--- src/rtl/mem_port_arbiter_pkg.sv ---
// Shared types and constants for the data-port arbiter.
// Latency: n/a (declarations only).
// Backpressure: n/a.
package mem_port_arbiter_pkg;

  typedef enum logic [1:0] {
    ARB_IDLE  = 2'd0,
    ARB_ISSUE = 2'd1,
    ARB_RESP  = 2'd2
  } arbState_t;

  localparam logic REQ_CPU    = 1'b0;
  localparam logic REQ_LOADER = 1'b1;

  // Turns a requester index into its one-hot ready/response lane.
  function automatic logic [1:0] grantOneHot(input logic grantIdx);
    return grantIdx ? 2'b10 : 2'b01;
  endfunction

endpackage

--- src/rtl/mem_port_arbiter_pick2.sv ---
// Two-way requester picker; MEM_ARB_ROUND_ROBIN_EN selects round-robin tie-break, else CPU priority.
// Latency: purely combinational.
// Backpressure: none; the caller decides when a pick is consumed.
module arb_pick2
  import mem_port_arbiter_pkg::*;
(
  input  logic [1:0] valid,
  input  logic       lastGrant,
  output logic       grant,
  output logic       any
);

  assign any = |valid;

`ifdef MEM_ARB_ROUND_ROBIN_EN
  // Single candidate wins outright; on a tie the requester that did not win last time goes.
  always_comb begin
    grant = REQ_CPU;
    if (valid == 2'b11) begin
      grant = ~lastGrant;
    end else if (valid[1]) begin
      grant = REQ_LOADER;
    end
  end
`else
  // Fixed priority: the CPU wins whenever it is asking; the history bit plays no part.
  logic unusedLastGrant;
  assign unusedLastGrant = lastGrant;

  always_comb begin
    grant = REQ_CPU;
    if (!valid[0] && valid[1]) begin
      grant = REQ_LOADER;
    end
  end
`endif

endmodule

--- src/rtl/mem_port_arbiter.sv ---
// Shares RAM port B between CPU (0) and loader/DMA (1); tie-break set by MEM_ARB_ROUND_ROBIN_EN.
// Latency: accept at T, RAM command at T+1, resp_valid with read data at T+2; one transaction per 3 cycles.
// Backpressure: req_ready pulses only in IDLE; requesters hold valid/payload until they see it.
module mem_port_arbiter
  import mem_port_arbiter_pkg::*;
#(
  parameter int NUM_COL    = 4,
  parameter int COL_WIDTH  = 8,
  parameter int ADDR_WIDTH = 15,
  parameter int DATA_WIDTH = NUM_COL * COL_WIDTH
) (
  input  logic                    clk,
  input  logic                    rst,
  input  logic [1:0]              req_valid,
  output logic [1:0]              req_ready,
  input  logic [2*NUM_COL-1:0]    req_we,
  input  logic [2*ADDR_WIDTH-1:0] req_addr,
  input  logic [2*DATA_WIDTH-1:0] req_wdata,
  output logic [1:0]              resp_valid,
  output logic [DATA_WIDTH-1:0]   resp_rdata,
  output logic                    grant_id,
  output logic                    mem_en,
  output logic [NUM_COL-1:0]      mem_we,
  output logic [ADDR_WIDTH-1:0]   mem_addr,
  output logic [DATA_WIDTH-1:0]   mem_din,
  input  logic [DATA_WIDTH-1:0]   mem_dout
);

  arbState_t             arbState;
  logic                  lastGrant;
  logic                  pickGrant;
  logic                  pickAny;
  logic [1:0]            respValid;
  logic [DATA_WIDTH-1:0] rdataHold;
  logic [NUM_COL-1:0]    pickWe;
  logic [ADDR_WIDTH-1:0] pickAddr;
  logic [DATA_WIDTH-1:0] pickWdata;

  arb_pick2 uPick (
    .valid    (req_valid),
    .lastGrant(lastGrant),
    .grant    (pickGrant),
    .any      (pickAny)
  );

  // Payload of whichever requester the picker chose this cycle.
  always_comb begin
    pickWe    = pickGrant ? req_we[2*NUM_COL-1:NUM_COL]          : req_we[NUM_COL-1:0];
    pickAddr  = pickGrant ? req_addr[2*ADDR_WIDTH-1:ADDR_WIDTH]  : req_addr[ADDR_WIDTH-1:0];
    pickWdata = pickGrant ? req_wdata[2*DATA_WIDTH-1:DATA_WIDTH] : req_wdata[DATA_WIDTH-1:0];
  end

  // Accept is combinational so the requester sees it in the same IDLE cycle; reset masks it at once.
  assign req_ready  = (arbState == ARB_IDLE && !rst && pickAny) ? grantOneHot(pickGrant) : 2'b00;
  assign resp_valid = respValid;

  // RAM data arrives during RESP; pass it straight through then and hold a copy until the next response.
  assign resp_rdata = (arbState == ARB_RESP) ? mem_dout : rdataHold;

  // Transaction sequencer: IDLE latches the command, ISSUE lets the RAM sample it, RESP returns data.
  always_ff @(posedge clk or posedge rst) begin
    if (rst) begin
      arbState  <= ARB_IDLE;
      lastGrant <= REQ_LOADER;
      grant_id  <= REQ_CPU;
      mem_en    <= 1'b0;
      mem_we    <= '0;
      mem_addr  <= '0;
      mem_din   <= '0;
      respValid <= 2'b00;
      rdataHold <= '0;
    end else begin
      case (arbState)
        ARB_IDLE: begin
          respValid <= 2'b00;
          if (pickAny) begin
            grant_id  <= pickGrant;
            lastGrant <= pickGrant;
            mem_en    <= 1'b1;
            mem_we    <= pickWe;
            mem_addr  <= pickAddr;
            mem_din   <= pickWdata;
            arbState  <= ARB_ISSUE;
          end else begin
            mem_en <= 1'b0;
            mem_we <= '0;
          end
        end
        ARB_ISSUE: begin
          mem_en    <= 1'b0;
          mem_we    <= '0;
          respValid <= grantOneHot(grant_id);
          arbState  <= ARB_RESP;
        end
        ARB_RESP: begin
          respValid <= 2'b00;
          rdataHold <= mem_dout;
          arbState  <= ARB_IDLE;
        end
        default: begin
          mem_en    <= 1'b0;
          mem_we    <= '0;
          respValid <= 2'b00;
          arbState  <= ARB_IDLE;
        end
      endcase
    end
  end

endmodule
--- config.mk ---
export PLATFORM = ihp-sg13g2
export DESIGN_NAME = mem_port_arbiter
export DESIGN_NICKNAME = d
export VERILOG_FILES = /design/src/rtl/mem_port_arbiter_pkg.sv /design/src/rtl/mem_port_arbiter_pick2.sv /design/src/rtl/mem_port_arbiter.sv
export SDC_FILE = /design/constraint.sdc
export NUM_CORES = 1
export LEC_CHECK = 0
export ABC_AREA = 1
export BUFFER_PORTS_ARGS = -buffer_cell sg13g2_buf_4
export CAP_MARGIN = 20
export CORE_MARGIN = 20
export CORE_UTILIZATION = 40
export CTS_BUF_LIST = sg13g2_buf_8
export CTS_CLUSTER_SIZE = 4
export DETAILED_ROUTE_END_ITERATION = 12
export PLACE_DENSITY = 0.69
export SLEW_MARGIN = 0
export SYNTH_ARGS = -nofsm -noshare
export SYNTH_HDL_FRONTEND = slang
export SYNTH_HIERARCHICAL = 1
export SYNTH_SLANG_ARGS = --single-unit
--- constraint.sdc ---
create_clock -name clk -period 2.52 [get_ports clk]
set_clock_uncertainty 0.2 [all_clocks]
set_input_delay 0.378 -clock clk [delete_from_list [all_inputs] [get_ports clk]]
set_output_delay 0.378 -clock clk [all_outputs]
set_load 0.01 [all_outputs]
==> results of run 1 <==
==> routing by layer <==
layer	vias to the layer above	part of all wire, %	global-route usage [%]
Metal1	2238	-	-
Metal2	1835	55	21.3
Metal3	18	44	12.8
Metal4	0	0.65	0
Metal5	-	0	0
==> cell type report <==
| class | count | area [um2] |
|---|---|---|
| fill | 1079 | 8320 |
| sequential | 89 | 4360 |
| timing repair buffer | 279 | 3670 |
| multi-input combinational | 385 | 3050 |
| clock buffer | 17 | 401 |
| inverter | 40 | 232 |
| clock inverter | 7 | 38.1 |
==> final timing paths <==
check | depth (start not counted) | to | slack [ns] | from
max in group asynchronous | 4 | mem_din[1] | 1.30 | rst
min | 2 | mem_din[19] | 0.09 | mem_din[19]
min in group asynchronous | 2 | grant_id | 0.27 | rst
max | 6 | resp_rdata[16] | 0.60 | arbState[1]
min reg2reg | 2 | mem_din[19] | 0.09 | mem_din[19]
max reg2reg | 5 | mem_addr[1] | 1.13 | arbState[1]
==> placed cells by master, fill, tap and decap left out, drive strengths merged <==
cell type	instances
inv	47
o21ai	33
nand2	344
dfrbpq	89
nor3	3
nor2	4
and2	1
buf	296
==> state kept, by name, summed over array words and instances, names as in the netlist <==
| signal | cells |
|---|---|
| mem_en | 1 |
| mem_we | 4 |
| grant_id | 1 |
| mem_din | 32 |
| rdataHold | 32 |
| resp_valid | 2 |
| mem_addr | 15 |
| arbState | 2 |
==> power groups by stage <==
stage	Sequential (mW)	Clock, mW	Combinational [mW]
final	3.02	0.847	2.07
after global routing	3.07	0.915	2.28
after CTS	3.02	0.871	2.12
after detailed placement	3.04	0	2.11
after global placement	3.02	0	2.09
after floorplan	3.07	0	1.01
==> worst max-delay path, stage by stage (launching register included) <==
cell	delay [ns]
dfrbpq_1	0.23
nand2_2	0.17
buf_1	0.16
buf_1	0.13
buf_1	0.15
o21ai_1	0.14
buf_4	0.13
==> results by group, run 1 <==
Finish
  – Share of layout cells above drive strength 1: 36.6%
  – Post-route insts no fill: 817
  – Area grow syn2layout: 42.1%
  – Layout net count: 950
  – Final instance area: 0.0118 mm2
  – Antenna diodes: 0
  – Final Util: 58.5%

STA
  – Final hold vios: 0
  – Worst setup margin: 0.601 ns
  – Final-report max-slew violation count: 0
  – Crit share post-route: 76.1%
  – Minimum clock period: 1.92 ns
  – Hold Slack: approximately 0.094 ns
  – Tightest Pin Transition: 0.249 ns
  – RSZ-0062 raised after global routing: no
  – Final Setup Violations: 0
  – Max-fanout violation count: 1
  – Fin Setup TNS: 0 ns
  – Worst slew margin: between 90 and 100%
  – Fmax: 0.521 GHz

Synth
  – Netlist area before placement: 0.00827 mm2
  – Synth Area per Inst: 15.2 um2
  – Post-Syn Instances: 544
  – Ys Warns: 4
  – Mapped Nets: 682

Drt
  – DRT antenna net count: 0
  – DRC viols: 0
  – DRT Metal2 WL: 11,100 um
  – Via count: roughly 4,000
  – Metal3 WL: 8960 um
  – Total Wirelength: between 20,000 and 25,000 um
  – First-pass iteration count of the detailed router: 4
  – Metal4 routed WL: 131 um
  – DR iter-0 viols: 140
  – Routed vias/inst: 5.01
  – Average routed wire per standard cell: 24.7 um

Pwr
  – Peak supply drop: 0.0115 V
  – NetSw: 1.56 mW
  – Sw Ratio: 26.2%
  – Power Density: just over 500 mW/mm2
  – Pint: 4.38 mW
  – Leakage Power: just over 600 nW
  – Combinational cell fraction of total power: between 30% and 40%
  – Clock network fraction of total power: 14.3%
  – Sequential power share: a little over 50%
  – Total power draw: 5.93 mW

GRT
  – First-pass GRT wire length: 31,300 um
  – Overflow after GRT: 0
  – Largest net degree at the start of global routing: 17
  – Initial antenna violation count: 0
  – Number of global-route vias before repair: between 4,000 and 5,000
  – GRT Util Overall: 8.28%

Worst setup path
  – Kind of critical path: reg -> out
  – Required time worst endpoint: between 1.5 and 2 ns
  – Critical Path Fanout Max: 8
  – CP endpoint kind: output port
  – Startpoint types: flop
  – CP arrival: 1.34 ns

CTS
  – Post-cts sizing count: 0
  – Max H-tree Level: 4
  – Max Root-Sink Buffers: 2
  – Setup Buffers After CTS: 0
  – Root Driver: buf_8
  – Clock transition at path regs: about 0.030 ns
  – Worst skew pair latency: 0.22 ns
  – Sink Count: 89
  – Cts bufs inserted: 17
  – CTS Hold Bufs: 0
  – CTS tree: done

Floorplanning
  – Tap Cells: 0
  – Die width: 184 um
  – Core area: 0.0201 mm2
  – # rows: 37
  – Die Area: 0.0338 mm2
  – Starting Density: 41.2%
  – Num ports: 227
  – Die Ht: 184 um

Hold path
  – Hold Path Class: reg -> reg

Status
  – Failing checks: fanout limit
  – Status: finished, violations left

Placed design
  – Post-DP HPWL: 17,400 um
  – IO buf count: around 230
  – Placed cell areas: 0.0113 mm2
  – Cell Count Post-Placement: 793
  – DP Worst Slack: 0.769 ns
  – Gpl congestion: 0.593

Run
  – Max Cap Viol: 0
No activity file was read; power rests on OpenSTA's default activity.
==> run 2, diff against run 1 <==
--- a/config.mk
+++ b/config.mk
@@ -13,7 +13,7 @@
 export CTS_BUF_LIST = sg13g2_buf_8
 export CTS_CLUSTER_SIZE = 4
 export DETAILED_ROUTE_END_ITERATION = 12
-export PLACE_DENSITY = 0.69
+export PLACE_DENSITY = 0.72
 export SLEW_MARGIN = 0
 export SYNTH_ARGS = -nofsm -noshare
 export SYNTH_HDL_FRONTEND = slang
==> constraint.sdc (replaced) <==
create_clock -name clk -period 1.6 [get_ports clk]
set_clock_uncertainty 0.2 [all_clocks]
set_input_delay 0.24 -clock clk [delete_from_list [all_inputs] [get_ports clk]]
set_output_delay 0.24 -clock clk [all_outputs]
set_load 0.01 [all_outputs]
==> results by group, run 2 (same netlist as run 1, synthesis figures left out) <==
Finish
  – Area of the multi-input gates: 0.00305 mm2
  – Antenna diodes: 0
  – Sequential cell area: roughly 0.0044 mm2
  – Biggest regs: mem_din x32, rdataHold x32, mem_addr x15
  – Fillers: 1,070
  – Share of layout cells above drive strength 1: 38.2%
  – Commonest cells after routing, fill and taps aside: 294 x nand2_1, 230 x buf_4, 87 x dfrbpq_1
  – Commonest non-fill, non-tap cell in the layout: nand2_1
  – Area grow syn2layout: 47.0%
  – Final instance area: 0.0122 mm2
  – Layout net count: 977

Floorplanning
  – # rows: 37
  – Die Area: about 0.034 mm2
  – Num ports: 227
  – Core area: roughly 0.020 mm2
  – Tap Cells: 0
  – Die Ht: roughly 180 um
  – Die width: around 180 um
  – Starting Density: 41.2%

GRT
  – Number of global-route vias before repair: 4,569
  – Overflow after GRT: 0
  – Largest net degree at the start of global routing: 17
  – Initial antenna violation count: 0
  – First-pass GRT wire length: 32,100 um
  – GRT Util Overall: 8.52%

STA
  – Tightest Pin Transition: roughly 0.23 ns
  – Worst setup margin: roughly 0.058 ns
  – Fmax: 0.649 GHz
  – Worst slew margin: 90.9%
  – Max-fanout violation count: 1
  – Final hold vios: 0
  – RSZ-0062 raised after global routing: yes
  – Final-report max-slew violation count: 0
  – Final Setup Violations: 0
  – Crit share post-route: 96.4%
  – Minimum clock period: 1.54 ns

Worst setup path
  – Startpoint types: flop
  – Slowest CP cell: dfrbpq_2
  – Worst path top cell family by delay: buffers and inverters
  – CP endpoint kind: output port
  – Crit path buf inv count: 5
  – Critical Path Fanout Max: 7
  – Crit path top cell by count: buf_16
  – Required time worst endpoint: 1.16 ns
  – CP arrival: 1.10 ns
  – Kind of critical path: reg -> out
  – Critical Path Max Stage Delay: 0.20 ns
  – Crit path cell chain: inv_4, nand2_2, buf_8, buf_16, buf_16, o21ai_1, buf_4

Drt
  – DRT antenna net count: 0
  – Routed vias/inst: 4.96
  – Total Wirelength: 21,200 um
  – DRC viols: 0
  – Average routed wire per standard cell: 25.1 um
  – DR iter-0 viols: 140
  – Via count: 4,188
  – First-pass iteration count of the detailed router: 5

CTS
  – Max Root-Sink Buffers: 2
  – Cts bufs inserted: 17
  – Root Driver: buf_8
  – CTS tree: done
  – Worst skew pair latency: 0.22 ns
  – Clock transition at path regs: 0.03 ns
  – Max H-tree Level: 4
  – Sink Count: 89

Placed design
  – Placed cell areas: 0.0116 mm2
  – Post-DP HPWL: 18,000 um
  – Gpl congestion: around 0.59
  – IO buf count: 226
  – DP Worst Slack: 0.177 ns

Pwr
  – Pint: 7.09 mW
  – Peak supply drop: slightly above 0.02 V
  – Leakage Power: 597 nW
  – Clock network fraction of total power: 14.0%
  – Power Density: 791 mW/mm2
  – NetSw: 2.52 mW
  – Combinational cell fraction of total power: 36.5%
  – Sw Ratio: 26.2%
  – Sequential power share: 49.5%

Run
  – Max Cap Viol: 0

Status
  – Status: finished, violations left
  – Failing checks: fanout limit

Hold path
  – Hold Path Class: in -> reg
## run 2: worst min-delay path, delay by kind of cell
kind            cells  cell delay [ns]
compound gates      1             0.07
buf+inv             2             0.09
## run 2: final timing paths
check	depth (start not counted)	slack [ns]	end	start
setup / recovery	7	0.06	resp_rdata[16]	arbState[0]
hold / removal	3	0.02	rdataHold[15]	mem_dout[15]
setup reg to reg	8	0.32	mem_din[16]	arbState[1]
hold reg to reg	1	0.06	resp_valid[0]	arbState[1]
max in group asynchronous	5	0.56	mem_din[11]	rst
min in group asynchronous	2	0.08	mem_addr[11]	rst
## run 2: stage by stage
stage	power, mW	cells	hold WS [ns]	util [%]	TNS (ns)
finish	9.62	844	0.0184	60.6	0
CTS	9.65	835	0.00332	60.0	0
detailed placement	8.27	808	0.0721	57.6	0
global route	10.1	844	0.00517	60.6	-0.0577
floorplan	6.41	544	0.0893	-	0
global placement	8.19	807	0.0714	57.5	0
## run 2: repair_timing
| item | in CTS | in global routing |
|---|---|---|
| gates resized for setup | 0 | 5 |
| setup buffers | 0 | 9 |
| endpoints found under the hold margin | 3 | 0 |
| hold buffers | 3 | 0 |
| setup endpoints to repair | 0 | 15 |
## run 2: routing by layer
metal	wire (um)	vias up	share of wire, %	global-route usage [%]
Metal1	-	2298	-	-
Metal2	11300	1850	54	21.2
Metal3	9430	40	45	13.5
Metal4	386	0	1.8	0.363
Metal5	0	-	0	0
## run 2: area by class of cell
class	instances	share of cell area [%]
flip-flops and latches	89	35.9
multi-input cells	385	25.1
clock inverters	7	0.313
repair buffers	306	33.4
clock buffers	17	3.30
inverters	40	1.96
## run 2: power groups by stage
stage / clock network [mW] / registers (mW) / logic [mW]
after floorplan: 0 / 4.83 / 1.59
after global placement: 0 / 4.76 / 3.43
after detailed placement: 0 / 4.78 / 3.49
after CTS: 1.38 / 4.77 / 3.50
after global routing: 1.46 / 4.83 / 3.86
final: 1.35 / 4.76 / 3.51
